--- src/rtl/mem_access_seq.sv ---
// Load/store access sequencer: splits an RV64 load/store into one or two
// dword-aligned memory accesses and merges/extends load data for the pipeline.
module mem_access_seq #(
  parameter int WIDTH = 64
) (
  input  logic             clk,
  input  logic             rst_n,
  input  logic             req_valid,
  output logic             req_ready,
  input  logic             req_write,
  input  logic [2:0]       req_ctrl,
  input  logic [WIDTH-1:0] req_addr,
  input  logic [WIDTH-1:0] req_wdata,
  output logic             resp_valid,
  output logic [WIDTH-1:0] resp_rdata,
  output logic             resp_err,
  output logic [WIDTH-1:0] dmem_addr,
  output logic             dmem_re,
  output logic             dmem_we,
  output logic [7:0]       dmem_be,
  output logic [WIDTH-1:0] dmem_wdata,
  input  logic [WIDTH-1:0] dmem_rdata,
  output logic [1:0]       dbg_state
);

  // Handshake: a request transfers on a rising edge where req_valid && req_ready;
  // req_ready is high only in IDLE, and resp_valid is a single-cycle pulse in DONE.
  localparam logic [1:0] S_IDLE = 2'd0;
  localparam logic [1:0] S_ACC0 = 2'd1;
  localparam logic [1:0] S_ACC1 = 2'd2;
  localparam logic [1:0] S_DONE = 2'd3;

  logic [1:0]       r_state;
  logic             r_write;
  logic [2:0]       r_ctrl;
  logic [WIDTH-1:0] r_addr;
  logic [WIDTH-1:0] r_wdata;
  logic [WIDTH-1:0] r_lo;
  logic [WIDTH-1:0] r_rdata;
  logic             r_err;

  logic [3:0]       w_nbytes;
  logic             w_span;
  logic [15:0]      w_mask;
  logic [5:0]       w_shamt;
  logic [WIDTH-1:0] w_wtrunc;
  logic [127:0]     w_sdata;
  logic [WIDTH-1:0] w_hi;
  logic [WIDTH-1:0] w_lo;
  logic [WIDTH-1:0] w_raw;
  logic [WIDTH-1:0] w_ext;
  logic             w_last_acc;
  logic [WIDTH-1:0] w_base;

  assign w_nbytes   = 4'd1 << r_ctrl[1:0];
  assign w_span     = ({1'b0, r_addr[2:0]} + w_nbytes) > 4'd8;
  assign w_mask     = ((16'd1 << w_nbytes) - 16'd1) << r_addr[2:0];
  assign w_shamt    = {r_addr[2:0], 3'b000};
  assign w_sdata    = {64'd0, w_wtrunc} << w_shamt;
  assign w_base     = {r_addr[WIDTH-1:3], 3'b000};
  assign w_last_acc = (r_state == S_ACC1) || ((r_state == S_ACC0) && !w_span);

  always_comb begin
    w_wtrunc = '0;
    case (r_ctrl[1:0])
      2'd0:    w_wtrunc = {56'd0, r_wdata[7:0]};
      2'd1:    w_wtrunc = {48'd0, r_wdata[15:0]};
      2'd2:    w_wtrunc = {32'd0, r_wdata[31:0]};
      default: w_wtrunc = r_wdata;
    endcase
  end

  // In ACC1 the low dword was captured in ACC0; otherwise hi reads as zero.
  assign w_hi  = (r_state == S_ACC1) ? dmem_rdata : '0;
  assign w_lo  = (r_state == S_ACC1) ? r_lo : dmem_rdata;
  assign w_raw = 64'({w_hi, w_lo} >> w_shamt);

  always_comb begin
    w_ext = '0;
    case (r_ctrl)
      3'b000:  w_ext = {{56{w_raw[7]}},  w_raw[7:0]};
      3'b001:  w_ext = {{48{w_raw[15]}}, w_raw[15:0]};
      3'b010:  w_ext = {{32{w_raw[31]}}, w_raw[31:0]};
      3'b011:  w_ext = w_raw;
      3'b100:  w_ext = {56'd0, w_raw[7:0]};
      3'b101:  w_ext = {48'd0, w_raw[15:0]};
      3'b110:  w_ext = {32'd0, w_raw[31:0]};
      default: w_ext = '0;
    endcase
  end

  always_ff @(posedge clk or negedge rst_n) begin
    if (!rst_n) begin
      r_state <= S_IDLE;
      r_write <= 1'b0;
      r_ctrl  <= '0;
      r_addr  <= '0;
      r_wdata <= '0;
      r_lo    <= '0;
      r_rdata <= '0;
      r_err   <= 1'b0;
    end else begin
      case (r_state)
        S_IDLE: begin
          if (req_valid) begin
            r_write <= req_write;
            r_ctrl  <= req_ctrl;
            r_addr  <= req_addr;
            r_wdata <= req_wdata;
            r_rdata <= '0;
            r_err   <= (req_ctrl == 3'b111);
            r_state <= (req_ctrl == 3'b111) ? S_DONE : S_ACC0;
          end
        end
        S_ACC0: begin
          if (!r_write) r_lo <= dmem_rdata;
          r_state <= w_span ? S_ACC1 : S_DONE;
        end
        S_ACC1:  r_state <= S_DONE;
        default: r_state <= S_IDLE;
      endcase
      if (!r_write && w_last_acc) r_rdata <= w_ext;
    end
  end

  always_comb begin
    dmem_addr  = '0;
    dmem_re    = 1'b0;
    dmem_we    = 1'b0;
    dmem_be    = '0;
    dmem_wdata = '0;
    if (r_state == S_ACC0) begin
      dmem_addr  = w_base;
      dmem_re    = !r_write;
      dmem_we    = r_write;
      dmem_be    = w_mask[7:0];
      dmem_wdata = r_write ? w_sdata[63:0] : '0;
    end else if (r_state == S_ACC1) begin
      dmem_addr  = w_base + 64'd8;
      dmem_re    = !r_write;
      dmem_we    = r_write;
      dmem_be    = w_mask[15:8];
      dmem_wdata = r_write ? w_sdata[127:64] : '0;
    end
  end

  assign req_ready  = rst_n && (r_state == S_IDLE);
  assign resp_valid = (r_state == S_DONE);
  assign resp_err   = (r_state == S_DONE) && r_err;
  assign resp_rdata = (r_state == S_DONE) ? r_rdata : '0;
  assign dbg_state  = r_state;

endmodule

--- config.mk ---
export PLATFORM = asap7
export DESIGN_NAME = mem_access_seq
export DESIGN_NICKNAME = d
export VERILOG_FILES = /design/src/rtl/mem_access_seq.sv
export SDC_FILE = /design/constraint.sdc
export NUM_CORES = 1
export LEC_CHECK = 0
export BUFFER_PORTS_ARGS = -buffer_cell BUFx3_ASAP7_75t_R
export CAP_MARGIN = 20
export CORE_MARGIN = 2
export CORE_UTILIZATION = 35
export CORNER = BC
export CTS_CLUSTER_DIAMETER = 30
export DETAILED_ROUTE_END_ITERATION = 16
export SLEW_MARGIN = 20
export SYNTH_ARGS = -nofsm -noshare
export SYNTH_HDL_FRONTEND = slang
export SYNTH_SLANG_ARGS = --single-unit
--- constraint.sdc ---
# times in ps, capacitances in fF
create_clock -name clk -period 405 [get_ports clk]
set_input_delay 20.25 -clock clk [delete_from_list [all_inputs] [get_ports clk]]
set_output_delay 20.25 -clock clk [all_outputs]
set_load 1 [all_outputs]
# Yosys cells after proc, flatten, opt, wreduce, memory -nomap -nowiden
# Index checks and enable logic that the tools add are counted.
# Widths: inputs -> output; s select.
# totals
word_cells	70
ff_bits	263
# op_classes
bitwise_logic	1
n_lt_le_gt_ge	1
reduce_logical	15
eq_ne	13
n_addsub	3
mux	24
shift	5
# ops
op	count
$mux 64	12
$pmux 64 s7	1
$pmux 64 s3	1
$shl 64x6->128	1
$shr 128x6->64	1
$add 64x4->64 const B	1
$mux 8	2
$shl 1x4->16 const A	1
$shl 16x3->16	1
$sub 16x1->16 const B	1
$eq 3x3->1 const B	4
$eq 2x2->1 const B	3
$eq 3x2->1 const B	2
$pmux 2 s3	1
$reduce_and 2->1	3
$mux 1	5
$add 3x4->4	1
$eq 2x1->1 const B	2
$gt 4x4->1 const B	1
$logic_and 1x1->1	4
$logic_not 2->1	2
$mux 2	2
$reduce_bool 2->1	2
$shl 1x2->4 const A	1
6 further kinds	7

# Depth between registers and ports, before layout
# Gate-level depths: netlist of the first run.
# logic_depth
word_depth	9
ltp_mapped	11
mapped_depth_nobuf	7

# Worst setup path before layout of the first run
# No wires, ideal clock.
# synth_path
path_kind	register to output
startpoint	register r_addr[5]
endpoint	output port dmem_addr[60]
n_path_buf	0
stages_incl_launch_ff	8
path_slack_ps	96.7
arrival_ps	288.0
path_cell_list	DFFASRHQNx1 OR5x1 OR4x1 OR4x1 OR5x1 OR5x1 NAND2x1 AND3x2
# synth_via
elab_chain_len	3
# synth_lines
element	line_no	source
start, declared	36	logic [WIDTH-1:0] r_addr;
start signal, assigned	108	r_addr <= req_addr;
$add 64x4->64	139	dmem_addr = w_base + 64'd8;
$mux 64	138	end else if (r_state == S_ACC1) begin
$mux 64	132	if (r_state == S_ACC0) begin
end, declared	17	output logic [WIDTH-1:0] dmem_addr,
# No other way between the ends.

# Worst setup path after layout of the first run
# layout_path
startpoint	register r_addr[0]
endpoint	output port dmem_wdata[55]
# layout_via
elab_chain_len	4
word_cells_on_any_way	5
classes_between	shift: 1; mux: 4
# layout_lines
element	line_no	source
$shl 64x6->128 *	59	assign w_sdata = {64'd0, w_wtrunc} << w_shamt;
$mux 64	143	dmem_wdata = r_write ? w_sdata[127:64] : '0;
$mux 64	138	
$mux 64 *	132	
end, declared	21	output logic [WIDTH-1:0] dmem_wdata,
# Every way passes the cells marked *; elsewhere a longest branch is shown, timed or not.

==> results of run 1 <==
flip-flops by register name (all words and copies together) (netlist names):
register   count
r_addr        64
r_ctrl         3
r_rdata       64
dbg_state      2
r_lo          64
r_err          1
r_wdata       64
r_write        1
through the flow:
step,worst slack (ps),instances,hold slack (ps)
after floorplan,96.7,2787,3.35
after global placement,62.1,3259,34.2
after detailed placement,59.6,3259,34.3
after CTS,10.4,3960,-6.29
after global routing,-2.71,3997,0.0821
final,-13.7,3997,1.98
power by group through the flow:
stage | clock network, W | registers [W] | logic (W)
final | 0.000903 | 0.00216 | 0.00637
after global routing | 0.000936 | 0.00218 | 0.00656
after CTS | 0.000904 | 0.00215 | 0.00623
after detailed placement | 0 | 0.00219 | 0.00568
after global placement | 0 | 0.00218 | 0.00564
after floorplan | 0 | 0.00202 | 0.00483
worst max-delay path, stage by stage, from the launching register on:
cell and delay (ps):
DFFASRHQNx1 60, BUFx6f 28, NAND2x1 86, OAI22x1 22
AO22x1 28, INVx1 8, OA222x2 24, INVx1 9
BUFx3 15
per-layer routing:
metal  vias up  wire [µm]
M7           -          0
M6           0          3
M5           4        521
M4         342       1780
M3        2909       5380
M2       17300       4280
M1       11200          -
cells in the final DEF, fill, tap and decap left out, types with 4 or more instances in the layout:
cell,n
OAI22x1,58
AND2x2,186
BUFx6f,17
BUFx16f,18
OA21x2,86
NOR2x1,259
INVx2,5
AO222x2,32
BUFx8,5
OA211x2,82
OR5x1,25
AO221x1,34
AND3x1,111
AO21x1,337
XOR2x2,34
DFFASRHQNx1,263
XNOR2x2,6
INVx1,152
AO32x1,49
OAI21x1,48
OR4x1,81
OR2x2,45
BUFx3,443
OA222x2,15
AOI221x1,7
AND4x1,28
TIEHIx1,263
AO22x1,10
NAND2x1,92
AOI21x1,33
NOR3x1,4
AO33x2,7
AOI22x1,6
BUFx2,695
OR3x1,125
AOI211x1,17
OA31x2,15
cell families (layout without fill, tap and decap cells):
kind of cell | after synthesis | after routing | synth area share (%)
flip-flops | 263 | 263 | 31.6
buffers and inverters | 414 | 1348 | 8.16
XOR/XNOR | 40 | 40 | 2.04
adder cells (fa/ha/maj) | 2 | 2 | 0.0833
AO/OA/AOI/OAI | 839 | 839 | 30.5
other | 2 | 266 | 0.0278
AND/OR/NAND/NOR | 963 | 963 | 27.6
layout make-up:
cell class | count | area [µm²]
fill | 4518 | 471
inverter | 157 | 6.94
tap | 276 | 8.05
clock buffer | 24 | 6.71
clock inverter | 8 | 1.46
sequential | 263 | 99.7
multi-input combinational | 1844 | 190
timing repair buffer | 1159 | 92.9
tie | 266 | 11.6
final timing paths:
check / slack (ps) / depth (start not counted) / startpoint / to
min: 2 / 4 / rst_n / r_rdata[53]
max reg2reg: 38 / 7 / r_addr[1] / r_rdata[37]
min reg2reg: 43 / 1 / r_rdata[3] / r_rdata[3]
min in group clk: 2 / 5 / dmem_rdata[33] / r_lo[33]
max in group asynchronous: 302 / 6 / rst_n / r_addr[52]
max: -14 / 8 / r_addr[0] / dmem_wdata[55]
what timing repair did:
item / CTS / global route
resized for setup: 2 / 0
hold buffers: 661 / 34
endpoints found under the hold margin: 260 / 34
setup endpoints to repair: 3 / 2
setup buffers: 8 / 0
pin swaps: 1 / 0
==> metrics.md, run 1 <==
| Metric | Value |
|---|---|
| Status | finished, violations left |
| Violated checks | setup timing |
| Busiest metal layer after global routing | M2 |
| CTS H-tree depth | 1 |
| Switching Share | 45.2% |
| Crit path time final | 419 ps |
| Critical Path RT | 385 ps |
| Final worst slack | -13.7 ps |
| Slew Viols, Final | 0 |
| Drt pass-1 iters | 5 |
| Sequential share of power | 22.9% |
| Antenna Nets Post-Route | 0 |
| Top cells by count, synth | AO21x1 (337), DFFASRHQNx1 (263), NOR2x1 (259) |
| Final setup fails | 2 |
| Clock Power Share | 9.6% |
| Die height | 34.0 µm |
| Placed instance area | 357 µm² |
| GR Util M4 | 4.63% |
| Leading post-synthesis cells by cell area | DFFASRHQNx1 (32%), AO21x1 (9.4%), NOR2x1 (7.2%), BUFx2 (5.9%), AND2x2 (5.2%) |
| First-pass GRT wire length | 17.1 mm |
| CTS tree | built |
| Core Box Area | 889 µm² |
| Clock sink count | 263 |
| # diodes | 0 |
| # nets final | 3908 |
| Worst setup path category | flip-flop to primary output |
| Peak VDD IR | 9350 µV |
| Final period utilization | 103% |
| Syn. warnings | 1 |
| Layout area overhead | 32.4% |
| Vias in the first global route | 27.5k |
| GR M2 Demand/Resource | 27.7% |
| Post-route cell area | 417 µm² |
| Maximum operating frequency | 2.39 GHz |
| Core Rows | 110 |
| Clock latency on the worst-skew pair | 71 ps |
| Max FO, Critical Path | 86 |
| Library cells used by synthesis | 41 |
| Final weighted congestion in routability-driven placement | 0.625 |
| IO Count | 406 |
| Crit path launch type | flip-flop |
| Relative slew slack | 37.1% |
| DRT iter0 DRCs | 1064 |
| Yosys reg bits | 263 |
| Mapped cell area | 315 µm² |
| Max-cap violations | 0 |
| Total routed wirelength | 12.0 mm |
| Die width | 34.0 µm |
| Vias | 31.7k |
| Pwr Total | 0.00943 W |
| Cells after synthesis | 2523 |
| Grt total ovfl | 0 |
| Slew @ Worst Pin | 201 ps |
| Internal Power | 0.00517 W |
| Seq/Total Area, Yosys | 31.6% |
| Longest Clk Path Bufs | 3 |
| RSZ-0062 raised after global routing | yes |
| Initial Util | 35.5% |
| Combinational Power Share | 67.6% |
| HP Class | input port to async pin |
| Switch Pwr | 0.00427 W |
| Fin Setup TNS | -13.8 ps |
| IO Port Bufs | 402 |
| Synth Area per Inst | 0.125 µm² |
| Residual DRC count | 0 |
| P_leak | 238 nW |
| CTS buffer count | 18 |
| PwrDens | 22600 nW/µm² |
| Total track usage | 11.7% |
| Vias per cell | 7.94 |
| DP Wirelength | 8.56 mm |
| Top-count cell post-synth | AO21x1 |
| Layout Skew | 7.88 ps |
| WL per Instance | 2.99 µm |
| Post-synth top area share | 31.6% |
| Fin. Hold Viols | 0 |
| Synth Flop Type | DFFASRHQNx1 |
| Post-layout util | 47.0% |
| CTS clk-pin slew, worst paths | 14 ps |
| Share of cells above drive strength 1 | 46.1% |
| Largest net degree at the start of global routing | 104 |
| Crit. End Element | primary output |
| Post-synth ARST share | 100% |
| Post-synth top area cell | DFFASRHQNx1 |
| Die area | 1160 µm² |
| Grt M3 use | 22.2% |
| WP data arrival | 398 ps |
| Root Driver | BUFx8 |
(Power assumes the default switching activity.)
==> run 2, diff against run 1 <==
--- a/config.mk
+++ b/config.mk
@@ -5,6 +5,7 @@
 export SDC_FILE = /design/constraint.sdc
 export NUM_CORES = 1
 export LEC_CHECK = 0
+export ABC_AREA = 1
 export BUFFER_PORTS_ARGS = -buffer_cell BUFx3_ASAP7_75t_R
 export CAP_MARGIN = 20
 export CORE_MARGIN = 2
==> run 2 against run 1 <==
  * The run ends with hold timing unresolved
  * Fmax up 7.5%
  * Register-to-register slack got worse by 23 ps
  * Clock power shrank 3.9%
==> metrics.md, run 2 <==
| Metric | Value |
|---|---|
| Status | finished, violations left |
| Violated checks | hold timing |
| Layout area overhead | 31.1% |
| WP data arrival | 441 ps (+43 ps) |
| Post-synthesis simple-gate area fraction | 30.3% (+2.7 points) |
| Post-route cell area | 445 µm² (+6.6%) |
| Main combinational cell family by area after synthesis | compound AO/OA/AOI/OAI gates |
| Final setup fails | 0 (-2) |
| Final weighted congestion in routability-driven placement | 0.621 (-0.69%) |
| CTS buffer count | 18 (unchanged) |
| Pwr Total | 0.00999 W (+6.0%) |
| Buf/Inv on CP | 2 (-2) |
| Clock sink count | 263 (unchanged) |
| Postcts setup bufs | 0 (-8) |
| CTS clk-pin slew, worst paths | 16 ps (+2 ps) |
| Dpl ws | 55.5 ps (-4.10 ps) |
| Most common cell after layout, fill and taps aside | BUFx2 |
| Peak VDD IR | 8930 µV (-4.4%) |
| Grt total ovfl | 0 (unchanged) |
| Final worst slack | 15.4 ps (+29.1 ps) |
| Busiest metal layer after global routing | M2 |
| GR Util M4 | 4.48% (-0.15 points) |
| Crit. End Element | flip-flop |
| Leading post-synthesis cells by cell area | DFFASRHQNx1 (29%), NOR2x1 (12%), OAI21x1 (9.2%), AO21x1 (9.1%), AOI21x1 (6.4%) |
| # nets final | 4291 (+9.8%) |
| Fin. Hold Viols | 1 (+1) |
| CTS tree | built |
| Root Driver | BUFx8 |
| GR M2 Demand/Resource | 27.2% (-0.52 points) |
| Synth Flop Type | DFFASRHQNx1 |
| Residual DRC count | 0 (unchanged) |
| Fill count | 5081 (+12%) |
| Library cells used by synthesis | 38 (-7.3%) |
| Initial Util | 35.5% (about the same) |
| Adder-Cell Fraction of Synth Area | 0% (-0.083 points) |
| DRT iter0 DRCs | 618 (-42%) |
| Worst setup startpoint | dbg_state[1] |
| Worst hold margin | -3.79 ps (-5.77 ps) |
| HP Class | input port to async pin |
| Yosys reg bits | 263 (unchanged) |
| IO Count | 406 (unchanged) |
| Worst path most repeated cell | OAI21x1 |
| Post-synth ARST share | 100% (unchanged) |
| Most frequent cells in the layout | BUFx2 (745), NOR2x1 (448), BUFx3 (442) |
| Syn. warnings | 1 (unchanged) |
| WL per Instance | 2.74 µm (-8.4%) |
| RSZ-0062 raised after global routing | no |
| Final period utilization | 96.2% (-7.2 points) |
| PwrDens | 22500 nW/µm² (-0.58%) |
| Core Rows | 114 (+3.6%) |
| CTS H-tree depth | 1 (unchanged) |
| Vias | 31.8k (+0.28%) |
| Vias in the first global route | 28.0k (+1.9%) |
| Longest Clk Path Bufs | 3 (unchanged) |
| Cells after synthesis | 2836 (+12%) |
| Maximum operating frequency | 2.57 GHz (+7.5%) |
| Drt pass-1 iters | 4 (-1) |
| Fin Setup TNS | 0 ps (+13.8 ps) |
| Critical Path RT | 457 ps (+72 ps) |
| Max incr delay on CP | 84 ps (-2 ps) |
| DP Wirelength | 8.94 mm (+4.4%) |
| Layout Skew | 7.33 ps (-0.552 ps) |
| Total routed wirelength | 12.0 mm (+0.66%) |
| Post-synth top area share | 29.4% (-2.2 points) |
| Core Box Area | 956 µm² (+7.6%) |
| Slowest cell on the critical path | NOR2x1 |
| XOR/XNOR Fraction of Synth Area | 0.378% (-1.7 points) |
| Grt M3 use | 21.0% (-1.2 points) |
| Vias per cell | 7.25 (-8.7%) |
| Largest net degree at the start of global routing | 103 (-0.96%) |
| Max FO, Critical Path | 102 (+19%) |
| P_leak | 244 nW (+2.4%) |
| Die area | 1230 µm² (+6.7%) |
| IO Port Bufs | 402 (unchanged) |
| Reg-to-reg startpoint | dbg_state[1] |
| Die width | 35.1 µm (+3.3%) |
| Top cells by count, synth | NOR2x1 (448), AO21x1 (352), OAI21x1 (269) |
| Synth Area per Inst | 0.120 µm² (-4.2%) |
| Crit path launch type | flip-flop |
| Placed instance area | 383 µm² (+7.3%) |
| Total track usage | 11.3% (-0.47 points) |
| Crit-path cells | INVx3, NAND2x2, BUFx6f, NOR2x1, AO21x1, OAI21x1, AOI21x1, NOR3x1, OAI21x1 |
| Clock latency on the worst-skew pair | 71 ps (about the same) |
| Seq/Total Area, Yosys | 29.4% (-2.2 points) |
| Post-synthesis compound-gate area fraction | 32.2% (+1.7 points) |
| Slew Viols, Final | 0 (unchanged) |
| Slew @ Worst Pin | 237 ps (+35.5 ps) |
| Relative slew slack | 26.0% (-11 points) |
| CP delay by family, top | simple AND/OR/NAND/NOR gates |
| Max-cap violations | 0 (unchanged) |
| Top-count cell post-synth | NOR2x1 |
| Crit path time final | 390 ps (-29.1 ps) |
| Die height | 35.1 µm (+3.3%) |
| # diodes | 0 (unchanged) |
| Worst setup path category | flip-flop to flip-flop |
| First-pass GRT wire length | 17.4 mm (+1.7%) |
| Post-synth top area cell | DFFASRHQNx1 |
| Share of cells above drive strength 1 | 38.9% (-7.2 points) |
| Mapped cell area | 339 µm² (+7.7%) |
| Antenna Nets Post-Route | 0 (unchanged) |
-- run 2: changes by cell type after synthesis, sizes merged, moves of 34 or more --
| cell | change |
|---|---|
| OA211 | -79 |
| AO32 | -36 |
| OR2 | -34 |
| NOR2 | +191 |
| OR3 | -123 |
| AOI21 | +153 |
| OR4 | -50 |
| OAI21 | +221 |
| NAND2 | +127 |
-- run 2: worst min-delay path: stages --
cell and delay, ps:
BUFx2 10, BUFx2 11, BUFx5 19, BUFx6f 26
-- run 2: timing repair --
action / CTS / global route
endpoints found under the setup margin: 6 / 23
hold buffers: 730 / 13
hold endpoints to repair: 270 / 13
gates resized for setup: 2 / 2
-- run 2: final timing paths --
| path | end | slack, ps | cells past startpoint |
|---|---|---|---|
| hold reg to reg | r_rdata[16] | 40 | 1 |
| min in group clk | r_lo[60] | 0.2 | 5 |
| setup reg to reg | r_rdata[59] | 15 | 9 |
| hold / removal | r_lo[40] | -4 | 4 |
| max in group asynchronous | r_wdata[24] | 320 | 4 |
| setup / recovery | r_rdata[59] | 15 | 9 |
-- run 2: cell type report --
type                    count  area [µm²]  area share, %
multi-input cells        2148         213           48.0
flip-flops and latches    263        99.7           22.4
repair buffers           1205        95.7           21.5
tie cells                 266        11.6           2.62
inverters                 190        8.49           1.91
well taps                 286        8.34           1.87
clock buffers              25        6.62           1.49
clock inverters             7       0.831          0.187
-- run 2: kinds of logic (layout without fill, tap and decap cells) --
| kind of cell | count (synthesis) | after routing |
|---|---|---|
| other | 2 | 266 |
| DFF | 263 | 263 |
| xor gates and xnor gates | 8 | 8 |
| buffers and inverters | 423 | 1427 |
| AOI/OAI and AO/OA | 1019 | 1019 |
| and+or+nand+nor | 1121 | 1121 |
-- run 2: where the power goes --
part | switching, W | total [W] | internal [W]
sequential | 0.000518 | 0.00210 | 0.00158
clock | 0.000400 | 0.000868 | 0.000467
combinational | 0.00400 | 0.00703 | 0.00303
total | 0.00492 | 0.00999 | 0.00507
-- run 2: per-stage QoR --
step,std cells,util [%]
after global placement,3615,40.1
after CTS,4377,46.4
after floorplan,3100,-
after detailed placement,3615,40.1
after global routing,4390,46.5
final,4390,46.5
-- run 2: metal layers --
layer	up-vias	wire, µm
M7	-	0
M6	0	11
M5	6	466
M4	291	1670
M3	2341	5350
M2	17400	4550
M1	11800	-
==> run 3, diff against run 2 <==
--- a/config.mk
+++ b/config.mk
@@ -5,14 +5,15 @@
 export SDC_FILE = /design/constraint.sdc
 export NUM_CORES = 1
 export LEC_CHECK = 0
-export ABC_AREA = 1
+export ABC_AREA = 0
 export BUFFER_PORTS_ARGS = -buffer_cell BUFx3_ASAP7_75t_R
 export CAP_MARGIN = 20
 export CORE_MARGIN = 2
-export CORE_UTILIZATION = 35
+export CORE_UTILIZATION = 51
 export CORNER = BC
 export CTS_CLUSTER_DIAMETER = 30
 export DETAILED_ROUTE_END_ITERATION = 16
+export PLACE_DENSITY = 0.75
 export SLEW_MARGIN = 20
 export SYNTH_ARGS = -nofsm -noshare
 export SYNTH_HDL_FRONTEND = slang
==> run 3 against run 2 <==
  * The run now ends clean
  * Total power fell by 7.3%
  * Clock-buffer cell count fell by 3
  * Largest cell class unchanged
  * Clock power fell by 11%
  * Critical path type is now flip-flop to primary output
  * Largest power group unchanged
==> metrics.md, run 3 (synthesis results as in run 1) <==
| Metric | Value |
|---|---|
| WL per Instance | 2.91 µm (+6.3%) |
| CTS buffer count | 16 (-2) |
| Crit path time final | 397 ps (+7.61 ps) |
| Crit. End Element | primary output |
| Crit path launch type | flip-flop |
| Antenna Nets Post-Route | 0 (unchanged) |
| Worst setup path category | flip-flop to primary output |
| CTS H-tree depth | 1 (unchanged) |
| Layout Skew | 6.97 ps (-0.360 ps) |
| Worst hold margin | 0.957 ps (+4.75 ps) |
| Vias per cell | 8.23 (+13%) |
| Residual DRC count | 0 (unchanged) |
| # diodes | 0 (unchanged) |
| IO Count | 406 (unchanged) |
| Pwr Total | 0.00927 W (-7.3%) |
| Largest net degree at the start of global routing | 92 (-11%) |
| Clock sink count | 263 (unchanged) |
| Grt total ovfl | 0 (unchanged) |
| Longest Clk Path Bufs | 3 (unchanged) |
| Slew @ Worst Pin | 247 ps (+10.7 ps) |
| HP Class | input port to flip-flop |
| CTS resizes | 0 (-2) |
| Post-route cell area | 410 µm² (-7.9%) |
| Drt pass-1 iters | 7 (+3) |
| CTS clk-pin slew, worst paths | 14 ps (-2 ps) |
| Die width | 28.9 µm (-18%) |
| Core Box Area | 609 µm² (-36%) |
| Worst reg2reg endpoint | r_rdata[60] |
| Worst r2r path cells | 8 (-1) |
| Reg2Reg Setup Slack | 53 ps (+38 ps) |
| Vias in the first global route | 27.4k (-2.0%) |
| Final weighted congestion in routability-driven placement | 0.661 (+6.4%) |
| Reg-to-reg startpoint | r_addr[1] |
| Relative slew slack | 22.7% (-3.4 points) |
| Status | finished, final reports clean |
| Core Rows | 91 (-20%) |
| Worst hold endpoint | r_wdata[36] |
| Placed instance area | 354 µm² (-7.6%) |
| PwrDens | 22600 nW/µm² (+0.72%) |
| Most frequent cells in the layout | BUFx2 (656), BUFx3 (448), AO21x1 (337) |
| First-pass GRT wire length | 16.3 mm (-6.2%) |
| Die area | 833 µm² (-33%) |
| DP Wirelength | 7.90 mm (-12%) |
| DRT iter0 DRCs | 1206 (+95%) |
| Peak VDD IR | 11000 µV (+23%) |
| # nets final | 3867 (-9.9%) |
| Die height | 28.9 µm (-18%) |
| IO Port Bufs | 402 (unchanged) |
| Final period utilization | 98.1% (+1.9 points) |
| Most common cell after layout, fill and taps aside | BUFx2 |
| WP data arrival | 377 ps (-64 ps) |
| Slew Viols, Final | 0 (unchanged) |
| Vias | 31.8k (-0.24%) |
| P_leak | 234 nW (-3.9%) |
| Fin Setup TNS | 0 ps (unchanged) |
| Max-cap violations | 0 (unchanged) |
| Hold path cells | 5 |
| Layout area overhead | 29.9% |
| Final setup fails | 0 (unchanged) |
| Root Driver | BUFx8 |
| Maximum operating frequency | 2.52 GHz (-1.9%) |
| Max FO, Critical Path | 6 (-94%) |
| RSZ-0062 raised after global routing | no |
| Fin. Hold Viols | 0 (-1) |
| Clock latency on the worst-skew pair | 69 ps (-2 ps) |
| Total track usage | 15.3% (+4.1 points) |
| Share of cells above drive strength 1 | 45.4% (+6.5 points) |
| Critical Path RT | 385 ps (-72 ps) |
| Total routed wirelength | 11.3 mm (-6.5%) |
| Initial Util | 51.8% (+16 points) |
| Worst hold start | req_wdata[36] |
| CTS tree | built |
## run 3: layout make-up
class,instances,area [µm²]
Clock buffer,22,5.69
Clock inverter,6,0.846
Fill cell,3053,199
Inverter,157,6.94
Multi-Input combinational cell,1844,190
Sequential cell,263,99.7
Tap cell,182,5.31
Tie cell,266,11.6
Timing Repair Buffer,1120,89.5
## run 3: timing repair
item                                    CTS  global route
setup buffers                             6             9
hold endpoints to repair                296            14
endpoints found under the setup margin    2             1
pin swaps                                 1             1
hold buffers                            640            14
## run 3: report_power, final
| group | switching, W | leakage [nW] | internal [W] | total, W |
|---|---|---|---|---|
| Sequential | 0.000579 | 29.7 | 0.00160 | 0.00218 |
| Clock | 0.000375 | 6.07 | 0.000400 | 0.000776 |
| Combinational | 0.00325 | 198 | 0.00306 | 0.00631 |
| Total | 0.00421 | 234 | 0.00506 | 0.00927 |
## run 3: worst max path at each step
stage          startpoint             end  slack [ps]  cells past startpoint
6_report        r_addr[6]   dmem_addr[42]           8                      9
3_3_place_gp    r_addr[3]   dmem_addr[60]          61                      8
4_1_cts         r_addr[9]   dmem_addr[60]         0.7                      8
2_1_floorplan   r_addr[5]   dmem_addr[60]          97                      7
5_1_grt         r_addr[0]  dmem_wdata[55]           2                      8
3_5_place_dp    r_addr[3]   dmem_addr[60]          58                      8
## run 3: stage by stage
step / worst slack (ps) / utilization (%) / cells
floorplan: 96.7 / - / 2787
global placement: 60.6 / 58.1 / 3163
detailed placement: 58.0 / 58.1 / 3163
CTS: 0.745 / 66.9 / 3837
global route: 2.50 / 67.2 / 3860
finish: 7.81 / 67.2 / 3860
## run 3: critical path, stage by stage, from the launching register on
cell         delay [ps]
DFFASRHQNx1          54
OR5x1                39
BUFx3                19
OR4x1                28
OR3x1                34
OR4x1                40
OR4x1                37
XOR2x2               27
AND2x2               14
BUFx3                13
## run 3: layer usage
metal  routed length [µm]  vias up  global-route usage (%)
M5                    526       16                    3.87
M1                      -    11100                       -
M2                   3430    16600                    34.6
M7                      0        -                       0
M4                   2100      433                    6.84
M3                   5180     3653                    29.9
M6                     13        0                       0
